The PDK used here is IHP SG13G2 with a modified .lib file: the timing, capacitance and power values were changed, while the .lef, .gds and wire RC files are unchanged. All results below are for the modified .lib, and differ from what the original PDK gives.

==> src/rtl/serial_tx_pkg.sv <==
// Purpose: shared state encoding and default framing constants for the serial tx/rx pair.
// Latency: n/a (types and constants only).
// Backpressure: n/a.
package serial_tx_pkg;

   // Frame phases; the matching receiver walks the same sequence
   typedef enum logic [1:0] {
      IDLE  = 2'd0,
      START = 2'd1,
      DATA  = 2'd2,
      STOP  = 2'd3
   } state_t;

   localparam int DEF_DATA_W       = 8;
   localparam int DEF_CLKS_PER_BIT = 4;

   // Counter width for a modulo-n counter; never narrower than one bit
   function automatic int cnt_w(input int n);
      return (n > 1) ? $clog2(n) : 1;
   endfunction

endpackage

==> src/rtl/bit_timer.sv <==
// Purpose: per-bit cycle counter, counts 0..CLKS_PER_BIT-1 and flags the last cycle.
// Latency: tick is decoded from the registered count, so it is valid in the same cycle.
// Backpressure: none; clear holds the count at zero.
module bit_timer
   import serial_tx_pkg::*;
#(
   parameter int CLKS_PER_BIT = DEF_CLKS_PER_BIT
) (
   input  logic clk,
   input  logic reset_n,
   input  logic clear,
   output logic tick
);

   localparam int            CW   = cnt_w(CLKS_PER_BIT);
   localparam logic [CW-1:0] LAST = CW'(CLKS_PER_BIT - 1);

   logic [CW-1:0] cnt;

   // Count cycles within a bit, wrapping on the bit boundary
   always_ff @(posedge clk) begin
      if (!reset_n || clear) begin
         cnt <= '0;
      end else if (cnt == LAST) begin
         cnt <= '0;
      end else begin
         cnt <= cnt + CW'(1);
      end
   end

   // With CLKS_PER_BIT=1 the count sits at 0 and every cycle ends a bit
   assign tick = (cnt == LAST);

endmodule

==> src/rtl/serial_tx.sv <==
// Purpose: parallel-to-serial line transmitter, framing: start(0), DATA_W bits LSB first, stop(1).
// Latency: frame starts the edge after an accepted load; (DATA_W+2)*CLKS_PER_BIT cycles per frame.
// Backpressure: ready is high only in IDLE; load while ready is low is dropped.
module serial_tx
   import serial_tx_pkg::*;
#(
   parameter int DATA_W       = DEF_DATA_W,
   parameter int CLKS_PER_BIT = DEF_CLKS_PER_BIT
) (
   input  logic              clk,
   input  logic              reset_n,
   input  logic [DATA_W-1:0] din,
   input  logic              load,
   output logic              ready,
   output logic              busy,
   output logic              txd
);

   // Wide enough to hold DATA_W so the count never wraps inside a frame
   localparam int            BW       = $clog2(DATA_W + 1);
   localparam logic [BW-1:0] LAST_BIT = BW'(DATA_W - 1);

   state_t            state, state_nxt;
   logic [DATA_W-1:0] shreg, shreg_nxt;
   logic [BW-1:0]     bit_cnt, bit_cnt_nxt;
   logic              tick;
   logic              timer_clr;

   // Timer is held clear while idle so START always begins at count 0
   bit_timer #(
      .CLKS_PER_BIT (CLKS_PER_BIT)
   ) u_bit_timer (
      .clk     (clk),
      .reset_n (reset_n),
      .clear   (timer_clr),
      .tick    (tick)
   );

   // State, shift register and bit counter; reset wins over any load
   always_ff @(posedge clk) begin
      if (!reset_n) begin
         state   <= IDLE;
         shreg   <= '0;
         bit_cnt <= '0;
      end else begin
         state   <= state_nxt;
         shreg   <= shreg_nxt;
         bit_cnt <= bit_cnt_nxt;
      end
   end

   // Next-state and line outputs, decoded only from registered state
   always_comb begin
      state_nxt   = state;
      shreg_nxt   = shreg;
      bit_cnt_nxt = bit_cnt;
      ready       = 1'b0;
      busy        = 1'b0;
      txd         = 1'b1;
      timer_clr   = 1'b0;
      case (state)
         IDLE: begin
            ready     = 1'b1;
            timer_clr = 1'b1;
            if (load) begin
               state_nxt   = START;
               shreg_nxt   = din;
               bit_cnt_nxt = '0;
            end
         end
         START: begin
            busy = 1'b1;
            txd  = 1'b0;
            if (tick) begin
               state_nxt = DATA;
            end
         end
         DATA: begin
            busy = 1'b1;
            txd  = shreg[0];
            if (tick) begin
               shreg_nxt   = shreg >> 1;
               bit_cnt_nxt = bit_cnt + BW'(1);
               if (bit_cnt == LAST_BIT) begin
                  state_nxt = STOP;
               end
            end
         end
         STOP: begin
            busy = 1'b1;
            if (tick) begin
               state_nxt = IDLE;
            end
         end
         default: begin
            state_nxt = IDLE;
         end
      endcase
   end

endmodule
==> config.mk <==
export PLATFORM = ihp-sg13g2
export DESIGN_NAME = serial_tx
export DESIGN_NICKNAME = d
export VERILOG_FILES = /design/src/rtl/serial_tx_pkg.sv /design/src/rtl/bit_timer.sv /design/src/rtl/serial_tx.sv
export SDC_FILE = /design/constraint.sdc
export NUM_CORES = 1
export LEC_CHECK = 0
export ABC_AREA = 1
export BUFFER_PORTS_ARGS = -buffer_cell sg13g2_buf_4
export CORE_UTILIZATION = 40
export CTS_CLUSTER_DIAMETER = 120
export CTS_CLUSTER_SIZE = 7
export DETAILED_ROUTE_END_ITERATION = 16
export GPL_ROUTABILITY_DRIVEN = 0
export LIB_FILES = /design/modified/sg13g2_stdcell_typ_1p20V_25C.lib
export PLACE_DENSITY = 0.64
export SLEW_MARGIN = 15
export SYNTH_ARGS = -nofsm -noshare
export SYNTH_HDL_FRONTEND = slang
export SYNTH_SLANG_ARGS = --single-unit
==> constraint.sdc <==
create_clock -name clk -period 0.9 [get_ports clk]
set_input_delay 0.045 -clock clk [delete_from_list [all_inputs] [get_ports clk]]
set_output_delay 0.045 -clock clk [all_outputs]
set_load 0.05 [all_outputs]
==> ihp-sg13g2_excerpts/config.mk <==
# From ihp-sg13g2/config.mk (excerpt)
# The design's config.mk overrides what is set with ?=.
export DONT_USE_CELLS += \
sg13g2_lgcp_1 \
sg13g2_sighold \
sg13g2_slgcp_1 \
sg13g2_dfrbp_2
export CORE_MARGIN ?= 17.5
export PLACE_DENSITY ?= 0.65
export MIN_ROUTING_LAYER    ?= Metal2
export MAX_ROUTING_LAYER    ?= Metal5
==> ihp-sg13g2_excerpts/tech.lef <==
# From ihp-sg13g2/lef/sg13g2_tech.lef (excerpt)
LAYER Metal2
  TYPE ROUTING ;
  DIRECTION VERTICAL ;
  PITCH 0.48 ;
  WIDTH 0.20 ;
END Metal2
LAYER Metal3
  TYPE ROUTING ;
  DIRECTION HORIZONTAL ;
  PITCH 0.42 ;
  WIDTH 0.20 ;
END Metal3
LAYER Metal4
  TYPE ROUTING ;
  DIRECTION VERTICAL ;
  PITCH 0.48 ;
  WIDTH 0.20 ;
END Metal4
LAYER Metal5
  TYPE ROUTING ;
  DIRECTION HORIZONTAL ;
  PITCH 0.42 ;
  WIDTH 0.20 ;
END Metal5
# From ihp-sg13g2/lef/sg13g2_stdcell.lef (excerpt)
SITE CoreSite
  CLASS CORE ;
  SIZE 0.48 BY 3.78 ;
END CoreSite
==> ihp-sg13g2_excerpts/setRC.tcl <==
# From ihp-sg13g2/setRC.tcl (excerpt)
# Resistance in kohm and capacitance in pF, per um of wire. Final timing uses extracted values instead.
set_layer_rc -layer Metal2 -resistance 2.53519E-03 -capacitance 1.69121E-04
set_layer_rc -layer Metal3 -resistance 1.54329E-03 -capacitance 1.82832E-04
set_layer_rc -layer Metal4 -resistance 6.31424E-04 -capacitance 1.66454E-04
set_layer_rc -layer Metal5 -resistance 6.84051E-04 -capacitance 8.57431E-05
set_wire_rc -signal -resistance 2.07259E-03 -capacitance 1.73072E-04
set_wire_rc -clock -resistance 2.48603E-03 -capacitance 1.44812E-04
==> ihp-sg13g2_excerpts/modified/cells.lib <==
/* Modified .lib (not the original IHP SG13G2 values) */
/* Excerpt of the modified library that the flow read. It holds, for a selection of cell families,
   the type with the most total area after synthesis of run 1. Some cells of the worst setup path
   after layout of run 1 are included. Delay tables are given for some arcs of that path, cut to the
   rows and columns near its slews and loads. The other tables are samples, cut to their first index
   points. Everything else is left out. */
/* /design/modified/sg13g2_stdcell_typ_1p20V_25C.lib (modified) */
library (sg13g2_stdcell_typ_1p20V_25C) {
  delay_model : table_lookup;
  capacitive_load_unit (1,pf);
  leakage_power_unit : "1pW";
  time_unit : "1ns";
  voltage_unit : "1V";
  input_threshold_pct_fall : 50;
  input_threshold_pct_rise : 50;
  nom_voltage : 1.2;
  output_threshold_pct_fall : 50;
  output_threshold_pct_rise : 50;
  slew_lower_threshold_pct_fall : 20;
  slew_lower_threshold_pct_rise : 20;
  slew_upper_threshold_pct_fall : 80;
  slew_upper_threshold_pct_rise : 80;
  power_lut_template (POWER_7x7ds1) {
    variable_1 : input_transition_time;
    variable_2 : total_output_net_capacitance;
  }
  lu_table_template (TIMING_DELAY_7x7ds1) {
    variable_1 : input_net_transition;
    variable_2 : total_output_net_capacitance;
  }
  power_lut_template (passive_POWER_7x1ds1) {
    variable_1 : input_transition_time;
  }
  cell (sg13g2_a21oi_1) {
    area : 9.072;
    cell_leakage_power : 168.281;
    pin (Y) {
      direction : "output";
      function : "!((A1*A2)+B1)";
      max_capacitance : 0.3;
      timing () {
        related_pin : "A1";
        timing_sense : negative_unate;
        timing_type : combinational;
        cell_rise (TIMING_DELAY_7x7ds1) {
          index_1 ("0.0186, 0.0966");
          index_2 ("0.001, 0.0234");
          values ( \
            "0.03659, 0.139388", \
            "0.0566653, 0.164706" \
          );
        }
      }
    }
    pin (A1) {
      direction : "input";
      capacitance : 0.00274267;
      rise_capacitance : 0.00271719;
      fall_capacitance : 0.00276815;
    }
    pin (A2) {
      direction : "input";
      capacitance : 0.00277504;
      rise_capacitance : 0.0028172;
      fall_capacitance : 0.00273288;
    }
    pin (B1) {
      direction : "input";
      capacitance : 0.00261924;
      rise_capacitance : 0.00268341;
      fall_capacitance : 0.00255509;
    }
  }
  cell (sg13g2_buf_1) {
    area : 7.2576;
    pin (X) {
      direction : "output";
      function : "A";
      max_capacitance : 0.3;
      timing () {
        related_pin : "A";
        timing_sense : positive_unate;
        timing_type : combinational;
        cell_rise (TIMING_DELAY_7x7ds1) {
          index_1 ("0.0186, 0.0966, 0.174, 0.3294");
          index_2 ("0.001, 0.0234, 0.039");
          values ( \
            "0.0293235, 0.0680358, 0.0937457", \
            "0.0489548, 0.0880445, 0.113796", \
            "0.0612349, 0.10076, 0.126462", \
            "0.0784157, 0.119595, 0.14525" \
          );
        }
      }
    }
    pin (A) {
      direction : "input";
      capacitance : 0.00167491;
      rise_capacitance : 0.00169662;
      fall_capacitance : 0.0016532;
    }
  }
  cell (sg13g2_buf_8) {
    area : 23.5872;
    cell_leakage_power : 969.766;
    pin (X) {
      direction : "output";
      function : "A";
      max_capacitance : 2.4;
    }
    pin (A) {
      direction : "input";
      capacitance : 0.00633868;
      rise_capacitance : 0.00644455;
      fall_capacitance : 0.00623281;
    }
  }
  cell (sg13g2_dfrbpq_1) {
    area : 48.9888;
    cell_leakage_power : 821.931;
    pin (Q) {
      direction : "output";
      function : "IQ";
      max_capacitance : 0.3;
      timing () {
        related_pin : "CLK";
        timing_sense : non_unate;
        timing_type : rising_edge;
        cell_fall (TIMING_DELAY_7x7ds1) {
          index_1 ("0.0186, 0.0966");
          index_2 ("0.0234, 0.039");
          values ( \
            "0.152656, 0.177924", \
            "0.180203, 0.20557" \
          );
        }
      }
    }
    pin (CLK) {
      direction : "input";
      capacitance : 0.00202187;
      rise_capacitance : 0.00216763;
      fall_capacitance : 0.00185181;
      internal_power () {
        rise_power (passive_POWER_7x1ds1) {
          index_1 ("0.0186, 0.0966, 0.174");
          values ( \
            "0.0055234, 0.00533025, 0.00534345" \
          );
        }
      }
    }
    pin (D) {
      direction : "input";
      capacitance : 0.00103632;
      rise_capacitance : 0.00102896;
      fall_capacitance : 0.0010437;
    }
    pin (RESET_B) {
      direction : "input";
      capacitance : 0.00371326;
      rise_capacitance : 0.00372051;
      fall_capacitance : 0.00370722;
    }
    ff (IQ,IQN) {
      clear : "RESET_B'";
      clocked_on : "CLK";
      next_state : "D";
    }
  }
  cell (sg13g2_inv_1) {
    area : 5.4432;
    cell_leakage_power : 97.655;
    pin (Y) {
      direction : "output";
      function : "!(A)";
      max_capacitance : 0.3;
    }
    pin (A) {
      direction : "input";
      capacitance : 0.00217926;
      rise_capacitance : 0.00221859;
      fall_capacitance : 0.00213994;
    }
  }
  cell (sg13g2_inv_2) {
    area : 7.2576;
    pin (Y) {
      direction : "output";
      function : "!(A)";
      max_capacitance : 0.6;
      timing () {
        related_pin : "A";
        timing_sense : negative_unate;
        timing_type : combinational;
        cell_rise (TIMING_DELAY_7x7ds1) {
          index_1 ("0.0186, 0.0966");
          index_2 ("0.001, 0.0468");
          values ( \
            "0.0202064, 0.0952614", \
            "0.0380398, 0.143189" \
          );
        }
      }
    }
    pin (A) {
      direction : "input";
      capacitance : 0.00431291;
      rise_capacitance : 0.00439006;
      fall_capacitance : 0.00423575;
    }
  }
  cell (sg13g2_nand2_1) {
    area : 7.2576;
    cell_leakage_power : 95.0574;
    pin (Y) {
      direction : "output";
      function : "!(A*B)";
      max_capacitance : 0.3;
      internal_power () {
        related_pin : "B";
        rise_power (POWER_7x7ds1) {
          index_1 ("0.0186, 0.0966");
          index_2 ("0.001, 0.0234, 0.039");
          values ( \
            "0.00141943, 0.00152679, 0.00150883", \
            "0.00130842, 0.00142773, 0.00143152" \
          );
        }
      }
    }
    pin (A) {
      direction : "input";
      capacitance : 0.00219331;
      rise_capacitance : 0.00222501;
      fall_capacitance : 0.00216161;
    }
    pin (B) {
      direction : "input";
      capacitance : 0.00226337;
      rise_capacitance : 0.00235298;
      fall_capacitance : 0.00217375;
    }
  }
  cell (sg13g2_nand2_2) {
    area : 10.8864;
    pin (Y) {
      direction : "output";
      function : "!(A*B)";
      max_capacitance : 0.6;
      timing () {
        related_pin : "A";
        timing_sense : negative_unate;
        timing_type : combinational;
        cell_fall (TIMING_DELAY_7x7ds1) {
          index_1 ("0.0186, 0.0966");
          index_2 ("0.001, 0.0468");
          values ( \
            "0.0258159, 0.119493", \
            "0.0452577, 0.157993" \
          );
        }
      }
    }
    pin (A) {
      direction : "input";
      capacitance : 0.00424963;
      rise_capacitance : 0.00432001;
      fall_capacitance : 0.00417926;
    }
    pin (B) {
      direction : "input";
      capacitance : 0.00434198;
      rise_capacitance : 0.00452376;
      fall_capacitance : 0.0041602;
    }
  }
  cell (sg13g2_nor2_1) {
    area : 7.2576;
    cell_leakage_power : 192.383;
    pin (Y) {
      direction : "output";
      function : "!(A+B)";
      max_capacitance : 0.3;
      timing () {
        related_pin : "B";
        timing_sense : negative_unate;
        timing_type : combinational;
        cell_rise (TIMING_DELAY_7x7ds1) {
          index_1 ("0.0186, 0.0966");
          index_2 ("0.001, 0.0234");
          values ( \
            "0.0336715, 0.15949", \
            "0.0554024, 0.193029" \
          );
        }
      }
    }
    pin (A) {
      direction : "input";
      capacitance : 0.00243254;
      rise_capacitance : 0.00240974;
      fall_capacitance : 0.00245534;
    }
    pin (B) {
      direction : "input";
      capacitance : 0.00233525;
      rise_capacitance : 0.00239422;
      fall_capacitance : 0.00227627;
    }
  }
  cell (sg13g2_o21ai_1) {
    area : 9.072;
    cell_leakage_power : 227.952;
    pin (Y) {
      direction : "output";
      function : "!((A1+A2)*B1)";
      max_capacitance : 0.3;
      timing () {
        related_pin : "A2";
        timing_sense : negative_unate;
        timing_type : combinational;
        cell_rise (TIMING_DELAY_7x7ds1) {
          index_1 ("0.0186, 0.0966");
          index_2 ("0.001, 0.0234");
          values ( \
            "0.0473719, 0.175255", \
            "0.0711969, 0.204114" \
          );
        }
        cell_fall (TIMING_DELAY_7x7ds1) {
          index_1 ("0.0186, 0.0966, 0.174");
          index_2 ("0.001, 0.0234");
          values ( \
            "0.0318511, 0.108275", \
            "0.0506781, 0.13668", \
            "0.0609698, 0.160098" \
          );
        }
      }
      internal_power () {
        related_pin : "B1";
        rise_power (POWER_7x7ds1) {
          index_1 ("0.0186, 0.0966");
          index_2 ("0.001, 0.0234, 0.039");
          values ( \
            "0.0012083, 0.00157471, 0.00156927", \
            "0.00109887, 0.00140631, 0.00143412" \
          );
        }
      }
    }
    pin (A1) {
      direction : "input";
      capacitance : 0.00242752;
      rise_capacitance : 0.00249421;
      fall_capacitance : 0.00236082;
    }
    pin (A2) {
      direction : "input";
      capacitance : 0.00240523;
      rise_capacitance : 0.00253983;
      fall_capacitance : 0.00227064;
    }
    pin (B1) {
      direction : "input";
      capacitance : 0.00231093;
      rise_capacitance : 0.00237573;
      fall_capacitance : 0.00224614;
    }
  }
  cell (sg13g2_or2_1) {
    area : 9.072;
    cell_leakage_power : 135.576;
    pin (X) {
      direction : "output";
      function : "(A+B)";
      max_capacitance : 0.3;
      timing () {
        related_pin : "A";
        timing_sense : positive_unate;
        timing_type : combinational;
        cell_rise (TIMING_DELAY_7x7ds1) {
          index_1 ("0.0186, 0.0966, 0.174");
          index_2 ("0.001, 0.0234, 0.039");
          values ( \
            "0.0400204, 0.0868621, 0.1177", \
            "0.0664066, 0.11362, 0.144495", \
            "0.0834229, 0.131253, 0.162099" \
          );
        }
      }
    }
    pin (A) {
      direction : "input";
      capacitance : 0.00214781;
      rise_capacitance : 0.00213959;
      fall_capacitance : 0.00215603;
    }
    pin (B) {
      direction : "input";
      capacitance : 0.00199849;
      rise_capacitance : 0.0020436;
      fall_capacitance : 0.00195338;
    }
  }
  cell (sg13g2_tiehi) {
    area : 7.2576;
    cell_leakage_power : 115.552;
    pin (L_HI) {
      direction : "output";
      function : "1";
    }
  }
  cell (sg13g2_xnor2_1) {
    area : 14.5152;
    cell_leakage_power : 225.93;
    pin (Y) {
      direction : "output";
      function : "!(A^B)";
      max_capacitance : 0.3;
      timing () {
        related_pin : "A";
        timing_sense : non_unate;
        timing_type : combinational;
        cell_rise (TIMING_DELAY_7x7ds1) {
          index_1 ("0.0186, 0.0966");
          index_2 ("0.001, 0.0234, 0.039");
          values ( \
            "0.0326377, 0.111849, 0.165808", \
            "0.0491627, 0.13115, 0.185327" \
          );
        }
      }
    }
    pin (A) {
      direction : "input";
      capacitance : 0.00477852;
      rise_capacitance : 0.00480673;
      fall_capacitance : 0.00475031;
    }
    pin (B) {
      direction : "input";
      capacitance : 0.00432506;
      rise_capacitance : 0.00434317;
      fall_capacitance : 0.00430696;
    }
  }
}
Results with the modified .lib:
### Word-level counts from Yosys, hierarchy flattened

Index checks and enable logic that the tools add are counted.

| word-level totals | value |
|---|---|
| flip-flop bits (word level) | 16 |
| output and inout port bits | 3 |
| bits of input ports | 11 |

| cells by class | value |
|---|---|
| multiplexer cells | 15 |
| equality and inequality tests | 10 |
| $add $sub $neg | 2 |
| reduce and logical (&&, ||, !) cells | 8 |

Operators by type and width:

| cell | number |
|---|---|
| $mux 8 | 2 |
| $pmux 8 s2 | 1 |
| $mux 2 | 5 |
| $ne 2x2->1 const B | 5 |
| $mux 4 | 2 |
| $pmux 2 s4 | 1 |
| $pmux 4 s2 | 1 |
| $eq 2x2->1 const B | 3 |
| $reduce_and 5->1 | 1 |
| $add 4x1->4 const B | 1 |
| $eq 4x3->1 const B | 1 |
| $reduce_and 3->1 | 1 |
| $reduce_or 3->1 | 1 |
| $add 2x1->2 const B | 1 |
| $eq 2x1->1 const B | 1 |
| $logic_not 2->1 | 1 |
| $mux 1 | 2 |
| $pmux 1 s2 | 1 |
| $reduce_bool 2->1 | 1 |
| $reduce_or 2->1 | 1 |
| $logic_not 1->1 | 1 |
| $logic_or 1x1->1 | 1 |

### Longest topological paths before layout

Gate-level depths: netlist of run 1.

| logic depth | value |
|---|---|
| depth after elaboration | 4 |
| gate-level depth with buffers | 7 |

### By module

A second synthesis of run 1 with hierarchy kept.

| unflattened totals | value |
|---|---|
| cell total of the unflattened synthesis | 116 |
| area, all modules | 1678.3 um^2 |

Modules (own cells, without submodules):

| module | cells an instance | times used | seq. area each (um^2) | area each (um^2) |
|---|---|---|---|---|
| serial_tx | 106 | 1 | 685.8 | 1502.3 |
| bit_timer | 10 | 1 | 98.0 | 176.0 |

### Worst setup path after synthesis of run 1

OpenSTA, ideal clock, no wires.

| timing | value |
|---|---|
| path type | register to register |
| from | register state[0] |
| to | register bit_cnt[1] |
| data arrival time | 0.723 ns |
| setup slack | 0.090 ns |
| setup time | 0.086 ns |
| stages on the path, launching flop included | 7 |
| period minus slack after synthesis | 0.810 ns |
| required time | 0.814 ns |
| path through | dfrbpq_1 > nor2_2 > nand2_2 > o21ai_1 > buf_8 > nand2_1 > a21oi_2 |

| between the ends | value |
|---|---|
| longest elaborated chain between the ends | 3 |
| elaborated cells between the ends (all ways) | 7 |
| those cells by class | eq/ne (3); mux (1); reduce/logical (3) |

RTL lines:

| what | line | RTL |
|---|---|---|
| start: declaration | serial_tx.sv:23 | `state_t state, state_nxt;` |
| start signal: assignment | serial_tx.sv:46 | `state <= state_nxt;` |
| $eq 2x2->1 / $logic_not 2->1 (equally long branches) | serial_tx.sv:61 | `case (state)` |
| $ne 2x2->1 (no line) / $reduce_bool 2->1 (equally long branches) | -- |  |
| $reduce_and 3->1 (no line) | -- |  |
| end signal: assignment | serial_tx.sv:48 | `bit_cnt <= bit_cnt_nxt;` |
| end: declaration | serial_tx.sv:25 | `logic [BW-1:0] bit_cnt, bit_cnt_nxt;` |

Parallel ways exist; a longest one is shown, timed or not.
A chain may end at the register's enable or synchronous reset.

### Worst setup path in the final report of run 1

| timing | value |
|---|---|
| from | register state[0] |
| to | register shreg[2] |

| between the ends | value |
|---|---|
| longest elaborated chain between the ends | 3 |
| elaborated cells between the ends (all ways) | 7 |
| those cells by class | eq/ne (3); mux (1); reduce/logical (3) |

RTL lines:

| what | line | RTL |
|---|---|---|
| $eq 2x2->1 / $logic_not 2->1 (equally long branches) | serial_tx.sv:61 |  |
| $ne 2x2->1 (no line) / $reduce_bool 2->1 (equally long branches) | -- |  |
| $reduce_and 3->1 (no line) | -- |  |
| end signal: assignment | serial_tx.sv:47 | `shreg <= shreg_nxt;` |
| end: declaration | serial_tx.sv:24 | `logic [DATA_W-1:0] shreg, shreg_nxt;` |

Parallel ways exist; a longest one is shown, timed or not.

### Use of the excerpt's cells after synthesis of run 1

Instances and area:

| cell type | number | area of all instances (um^2) |
|---|---|---|
| dfrbpq_1 | 16 | 783.8 |
| o21ai_1 | 19 | 172.4 |
| nand2_1 | 21 | 152.4 |
| nor2_1 | 19 | 137.9 |
| inv_1 | 11 | 59.9 |
| a21oi_1 | 4 | 36.3 |
| buf_8 | 1 | 23.6 |
| nand2_2 | 2 | 21.8 |
| buf_1 | 2 | 14.5 |
| xnor2_1 | 1 | 14.5 |
| or2_1 | 1 | 9.1 |
| inv_2 | 1 | 7.3 |
| tiehi | 1 | 7.3 |
| types not in the excerpt (7) | 15 | 156.0 |
| total | 114 | 1596.7 |

### Slew, load and delay along the final worst setup path of run 1

Extracted parasitics: loads include the wires, and delays are computed at the effective capacitance, not at the whole load.

| launch | value |
|---|---|
| path type | register to register |
| launch clock arrival | 0.0930 ns |

Arc by arc:

| cell type | timing arc | transitions | wire delay to the input (ns) | slew at the input (ns) | load capacitance (pF) | cell delay (ns) | output arrival (ns) |
|---|---|---|---|---|---|---|---|
| dfrbpq_1 | CLK->Q | rise->fall | 0.0000 | 0.0232 | 0.0275 | 0.1606 | 0.2536 |
| inv_2 | A->Y | fall->rise | 0.0006 | 0.0658 | 0.0081 | 0.0455 | 0.2997 |
| nand2_2 | A->Y | rise->fall | 0.0001 | 0.0357 | 0.0080 | 0.0450 | 0.3447 |
| o21ai_1 | A2->Y | fall->rise | 0.0001 | 0.0379 | 0.0169 | 0.1449 | 0.4897 |
| buf_1 | A->X | rise->rise | 0.0001 | 0.1586 | 0.0278 | 0.1051 | 0.5949 |
| o21ai_1 | A2->Y | rise->fall | 0.0006 | 0.0707 | 0.0036 | 0.0538 | 0.6493 |
| nor2_1 | B->Y | fall->rise | 0.0000 | 0.0335 | 0.0025 | 0.0465 | 0.6959 |

| at the end point | value |
|---|---|
| data arrival time | 0.6959 ns |
| required time | 0.9053 ns |
| setup slack | 0.2095 ns |

Results with the modified .lib:
==> results.txt, run 1 <==
----------------------------------------------------
[Floorplanning]
  Num tapcells ... 0
  Top-level port count ... 14
  Die outline width ... 98.2 um
  Initial Util ... 0.420
  Cell Rows ... 16
  Vert. Die Dim ... 98.2 um
  Area of the die ... 9640 um2
  Core outline area ... 3800 um2

[Drt]
  Residual antenna-violating net count after detailed routing ... 0
  Via-to-Cell Ratio ... 5.03
  Average detailed-routed wire length per instance ... 16.5 um
  Detailed-routed wire length on Metal3 ... 1040 um
  Detailed-routing wirelength on Metal2 ... 1410 um
  Violation count after the first detailed-route iteration ... 38
  Metal4 routed wirelength ... 28 um
  Detailed Route WL ... 2470 um
  Iteration count of the initial detailed-routing pass ... 4
  Routed vias ... 755
  Detailed-route DRC error count ... 0

[Worst setup path]
  Ordered list of cells on the worst path ... inv_2, nand2_2, o21ai_1, buf_1, o21ai_1, nor2_1
  Family of cells with the greatest summed delay on the critical path ... compound AO/OA/AOI/OAI gates
  Crit path launch ... state[0]
  Worst R2R End ... shreg[2]
  Master of the slowest instance on the critical path ... dfrbpq_1
  Crit-path most repeated cell ... o21ai_1
  Worst reg2reg setup slack ... 0.21 ns
  Category of the most critical setup path ... register to register
  Max incr delay on CP ... 0.16 ns
  Kind of start point of the critical path ... register
  Max FO, Critical Path ... 7
  Logic depth of the worst register-to-register path ... 6
  Number of buffers and inverters on the critical path ... 2
  Critical Path Stages ... 6
  Endpoint of the most critical setup path ... shreg[2]
  Type of element capturing the critical path ... register
  Arrival time of data at the critical path endpoint ... 0.70 ns
  Required @ worst endpoint ... 0.91 ns
  R2R Path Start ... state[0]

[GRT]
  Largest net degree at the start of global routing ... 9
  Overall Global Routing Usage ... 0.0421
  Global-route wire length before repair ... 4250 um
  Total grt overflow ... 0
  Via count of the first global-routing pass ... 761
  Initial antenna violation count ... 0

[Synth]
  Yosys top cell area share ... 0.491
  Share of the yosys chip area belonging to registers ... 0.491
  Post-Syn Instances ... 114
  Flop and latch count out of synthesis ... 16
  Synth top area cells ... dfrbpq_1 49%, o21ai_1 11%, nand2_1 9.5%
  Average footprint of a synthesized cell ... 14.0 um2
  Syn. warnings ... 1
  Mapped cell area ... 1600 um2
  Number of unique standard cell types used by synthesis ... 20
  Area leader, netlist ... dfrbpq_1

[Timing]
  Number of max-fanout violations in the final report ... 0
  Unrepaired setup endpoints after global routing ... false
  Final hold violation count ... 0
  Share of the clock period used by the worst path after layout ... 0.767
  Min cycle time layout ... 0.691 ns
  Final Worst Setup Slack ... 0.209 ns
  Max Clk Rate ... 1.45 GHz
  Total count of max-transition violations in the final report ... 0
  Remaining max-slew budget at the tightest pin ... 0.937
  Worst Skew ... 0.00278 ns
  Actual slew at the worst max-slew pin ... 0.159 ns
  Summed negative setup slack over all endpoints ... 0 ns
  Final setup violation count ... 0

[Clock tree]
  CTS tree ... built
  Post-cts gate resize count ... 0
  Depth of the CTS H-tree ... 2
  Insertion delay to the later sink of the worst-skew pair ... 0.09 ns
  Clock Sinks ... 16
  CTS Root Cell ... buf_2
  Clock Path Buffers ... 2
  Number of buffers inserted to repair setup after CTS ... 0
  Reg clk slew, reported paths ... 0.02 ns
  Hold buffer count at CTS ... 0
  Num CTS Buffers ... 5

[Pwr]
  Maximum resistive drop on vdd ... 0.00421 V
  Standby leakage power ... 0.235 uW
  Tot Pwr ... 939 uW
  Switching power of the nets ... 293 uW
  PD cells ... 483 nW/um2
  Sw frac ... 0.312
  Internal power component ... 646 uW
  Comb power frac ... 0.224
  Proportion of power drawn by the clock network ... 0.197
  Reg power frac ... 0.578

[Finish]
  Final antenna diode count ... 0
  Synthesis-to-layout area growth ... 21.8%
  Post-layout net count ... 163
  Leading cell type in the layout, fill and taps excluded ... nand2_1
  Commonest cells after routing, fill and taps aside ... 21 x nand2_1, 19 x o21ai_1, 19 x nor2_1
  Share of final-layout standard cells stronger than drive strength 1 ... 0.173

[Placed design]
  DP Worst Slack ... 0.216 ns
  Half-perimeter wire length after detailed placement ... 2010 um
  Port bufs ... 13

[Worst hold path]
  Classification of the worst-slack hold path ... primary input to register

[Status]
  Run status ... finished clean

[Job]
  MaxCap Viol Count ... 0

----------------------------------------------------
==> state kept, by name, summed over array words and instances, names as in the netlist <==
signal,count
bit_cnt,4
shreg,8
state,2
u_bit_timer.cnt,2
==> final cells by class <==
| type | count | area [um2] |
|---|---|---|
| Fill cell | 237 | 1860 |
| Multi-Input combinational cell | 81 | 689 |
| Sequential cell | 16 | 784 |
| Tie cell | 16 | 116 |
| Clock buffer | 5 | 45.4 |
| Inverter | 13 | 78.0 |
| Timing Repair Buffer | 19 | 232 |
==> cells in the mapped netlist, drive strengths merged <==
| master | n |
|---|---|
| buf | 3 |
| nor3 | 2 |
| xnor2 | 1 |
| a21oi | 6 |
| nand4 | 1 |
| inv | 13 |
| dfrbpq | 16 |
| nand3 | 6 |
| nor4 | 1 |
| nor2 | 21 |
| nand2 | 23 |
| tiehi | 1 |
| or2 | 1 |
| o21ai | 19 |
==> power groups by stage <==
stage          combinational (uW)  clock [uW]  sequential [uW]
2_1_floorplan                 152           0              538
6_report                      211         185              543
4_1_cts                       212         198              544
5_1_grt                       242         237              548
3_5_place_dp                  210           0              548
3_3_place_gp                  209           0              547
==> per-layer routing <==
layer   part of all wire  vias to the layer above  GRT usage
Metal2              0.57                      309      0.105
Metal1                 -                      434          -
Metal4             0.011                        0          0
Metal5                 0                        -          0
Metal3              0.42                       12     0.0677
==> kinds of logic (layout without fill, tap and decap cells) <==
| family | after synthesis | in the layout | synth area share |
|---|---|---|---|
| flip-flops | 16 | 16 | 0.491 |
| AO/OA/AOI/OAI | 25 | 25 | 0.149 |
| buffers and inverters | 16 | 37 | 0.0727 |
| AND/OR/NAND/NOR | 55 | 55 | 0.274 |
| XOR/XNOR | 1 | 1 | 0.00909 |
| other | 1 | 16 | 0.00455 |
==> tightest hold or removal path: cells and delay by family <==
kind / cells / cell delay, ns
compound gates: 2 / 0.05
buf+inv: 1 / 0.04
==> through the flow <==
| step | cell area (um2) | cells | util | hold slack [ns] |
|---|---|---|---|---|
| 2_1_floorplan | 1710 | 129 | - | 0.119 |
| 3_3_place_gp | 1900 | 145 | 0.500 | 0.164 |
| 3_5_place_dp | 1900 | 145 | 0.500 | 0.164 |
| 4_1_cts | 1950 | 150 | 0.511 | 0.0609 |
| 5_1_grt | 1950 | 150 | 0.511 | 0.0623 |
| 6_report | 1950 | 150 | 0.511 | 0.0632 |
==> worst min path at each step <==
stage	start	endpoint	cells after the start
2_1_floorplan	reset_n	bit_cnt[2]	2
3_3_place_gp	reset_n	shreg[5]	3
3_5_place_dp	reset_n	bit_cnt[0]	3
4_1_cts	reset_n	bit_cnt[0]	3
5_1_grt	reset_n	shreg[4]	3
6_report	reset_n	bit_cnt[0]	3
(Power assumes the default switching activity.)
==> run 2: changes to the inputs <==
clock period = 0.8 ns   (was 0.9 ns; I/O delays follow)
Results with the modified .lib:
==> results.txt, run 2 (synthesis results as in run 1) <==
----------------------------------------------------
[Pwr]
  Internal power component ... 745 uW (+15%)
  PD cells ... 548 nW/um2 (+13%)
  Proportion of power drawn by the clock network ... 0.217 (+0.020)
  Switching power of the nets ... 337 uW (+15%)
  Standby leakage power ... 0.231 uW (-1.7%)
  Comb power frac ... 0.218 (-0.006)
  Maximum resistive drop on vdd ... 0.00826 V (+96%)
  Sw frac ... 0.311 (about the same)
  Reg power frac ... 0.565 (-0.013)

[Timing]
  Total count of max-transition violations in the final report ... 0 (unchanged)
  Min cycle time layout ... 0.657 ns (-0.0332 ns)
  Worst Skew ... 0.00365 ns (+0.000869 ns)
  Final setup violation count ... 0 (unchanged)
  Number of max-fanout violations in the final report ... 0 (unchanged)
  Max Clk Rate ... 1.52 GHz (+5.0%)
  Final hold violation count ... 0 (unchanged)
  Final Worst Setup Slack ... 0.143 ns (-0.0668 ns)
  Summed negative setup slack over all endpoints ... 0 ns (unchanged)
  Share of the clock period used by the worst path after layout ... 0.822 (+0.0545)
  Actual slew at the worst max-slew pin ... 0.137 ns (-0.0220 ns)
  Unrepaired setup endpoints after global routing ... false
  Remaining max-slew budget at the tightest pin ... 0.946 (+0.00876)

[Finish]
  Number of fillers in the final layout ... 232 (-2.1%)
  Commonest cells after routing, fill and taps aside ... 20 x nand2_1, 19 x o21ai_1, 19 x nor2_1
  Post-layout net count ... 164 (+0.61%)
  Final antenna diode count ... 0 (unchanged)
  Number of non-filler instances in the completed layout ... 153 (+2.0%)
  Share of final-layout standard cells stronger than drive strength 1 ... 0.190 (+0.0162)
  Synthesis-to-layout area growth ... 23.6%
  Number of flip-flops under the largest register name ... 8 (unchanged)
  Multi-input gate area ... 693 um2 (+0.53%)
  Largest registers ... shreg: 8 flops, bit_cnt: 4 flops
  Top register by number of flip-flops ... shreg
  Footprint of the flip-flops and latches ... 787 um2 (+0.46%)
  Leading cell type in the layout, fill and taps excluded ... nand2_1

[Clock tree]
  Clock Path Buffers ... 2 (unchanged)
  Reg clk slew, reported paths ... 0.03 ns (about the same)
  Depth of the CTS H-tree ... 2 (unchanged)
  Number of buffers inserted to repair setup after CTS ... 0 (unchanged)
  Clock Sinks ... 16 (unchanged)
  CTS Root Cell ... buf_2
  Post-cts gate resize count ... 0 (unchanged)
  Hold buffer count at CTS ... 0 (unchanged)
  Insertion delay to the later sink of the worst-skew pair ... 0.10 ns (about the same)
  Num CTS Buffers ... 5 (unchanged)
  CTS tree ... built

[Worst setup path]
  Max FO, Critical Path ... 7 (unchanged)
  Kind of start point of the critical path ... register
  Type of element capturing the critical path ... register
  Required @ worst endpoint ... 0.81 ns (-0.10 ns)
  Crit path launch ... state[0]
  Arrival time of data at the critical path endpoint ... 0.67 ns (-0.03 ns)
  Category of the most critical setup path ... register to register
  Endpoint of the most critical setup path ... bit_cnt[2]
  Worst reg2reg setup slack ... 0.14 ns (-0.07 ns)
  R2R Path Start ... state[0]
  Logic depth of the worst register-to-register path ... 7 (+1)
  Worst R2R End ... bit_cnt[2]

[Drt]
  Average detailed-routed wire length per instance ... 16.2 um (-1.9%)
  Via-to-Cell Ratio ... 4.96 (-1.4%)
  Residual antenna-violating net count after detailed routing ... 0 (unchanged)
  Detailed-route DRC error count ... 0 (unchanged)
  Iteration count of the initial detailed-routing pass ... 4 (unchanged)
  Routed vias ... 759 (+0.53%)
  Detailed Route WL ... 2480 um (about the same)
  Violation count after the first detailed-route iteration ... 37 (-2.6%)

[Placed design]
  Port bufs ... 13 (unchanged)
  Half-perimeter wire length after detailed placement ... 2000 um (-0.63%)
  Count of placed standard cells including taps ... 146 (+0.69%)
  DP Worst Slack ... 0.142 ns (-0.0733 ns)

[Floorplanning]
  Initial Util ... 0.420 (unchanged)
  Area of the die ... 9640 um2 (unchanged)
  Top-level port count ... 14 (unchanged)
  Die outline width ... 98.2 um (unchanged)
  Core outline area ... 3800 um2 (unchanged)
  Num tapcells ... 0 (unchanged)
  Vert. Die Dim ... 98.2 um (unchanged)
  Cell Rows ... 16 (unchanged)

[Job]
  MaxCap Viol Count ... 0 (unchanged)

[GRT]
  Initial antenna violation count ... 0 (unchanged)
  Global-route wire length before repair ... 4260 um (+0.16%)
  Via count of the first global-routing pass ... 795 (+4.5%)
  Overall Global Routing Usage ... 0.0418 (-0.000334)
  Total grt overflow ... 0 (unchanged)
  Largest net degree at the start of global routing ... 9 (unchanged)

[Status]
  Run status ... finished clean

[Worst hold path]
  Classification of the worst-slack hold path ... primary input to register
  Hold depth ... 3 (unchanged)

----------------------------------------------------
==> run 2: cell count changes in the layout (fill, tap and decap cells not counted) <==
cell / before / now
buf_1: 6 / 9
dfrbpq_1: 16 / 14
dfrbpq_2: 0 / 2
nand2_1: 21 / 20
nand2_2: 2 / 3
==> run 2: worst max-delay path, stage by stage, from the launching register on <==
cell	delay (ns)
dfrbpq_2	0.15
nor2_2	0.06
nand2_2	0.08
o21ai_1	0.07
buf_1	0.10
nand2_1	0.05
nand2_1	0.04
nor2_2	0.02
==> run 2: through the flow <==
step	hold slack, ns	total power, uW	instance area (um2)	utilization
2_1_floorplan	0.114	779	1710	-
3_3_place_gp	0.160	853	1910	0.503
3_5_place_dp	0.163	855	1910	0.503
4_1_cts	0.0600	1100	1970	0.519
5_1_grt	0.0586	1180	1970	0.519
6_report	0.0616	1080	1970	0.519
==> run 2: routing by layer <==
metal | share of wire | wire, um | global-route usage | vias to the layer above
Metal5 | 0 | 0 | 0 | -
Metal4 | 0.0020 | 5 | 0 | 0
Metal3 | 0.44 | 1090 | 0.0650 | 4
Metal2 | 0.56 | 1380 | 0.107 | 316
Metal1 | - | - | - | 439
==> run 2: layout make-up <==
cell class | count | area share
flip-flops and latches | 16 | 0.399
multi-input cells | 81 | 0.351
repair buffers | 20 | 0.121
tie cells | 16 | 0.0588
inverters | 13 | 0.0395
clock buffers | 7 | 0.0303
==> run 2: worst min-delay path by stage <==
| stage | start | end |
|---|---|---|
| after global routing | reset_n | shreg[4] |
| after CTS | reset_n | shreg[4] |
| after detailed placement | reset_n | state[1] |
| after floorplan | reset_n | bit_cnt[2] |
| after global placement | reset_n | shreg[4] |
| final | reset_n | shreg[4] |
==> run 2: power groups by stage <==
stage                     registers, uW  logic, uW  clock network [uW]
final                               611        236                 235
after global routing                618        271                 288
after CTS                           612        241                 244
after detailed placement            616        239                   0
after global placement              615        238                   0
after floorplan                     607        172                   0
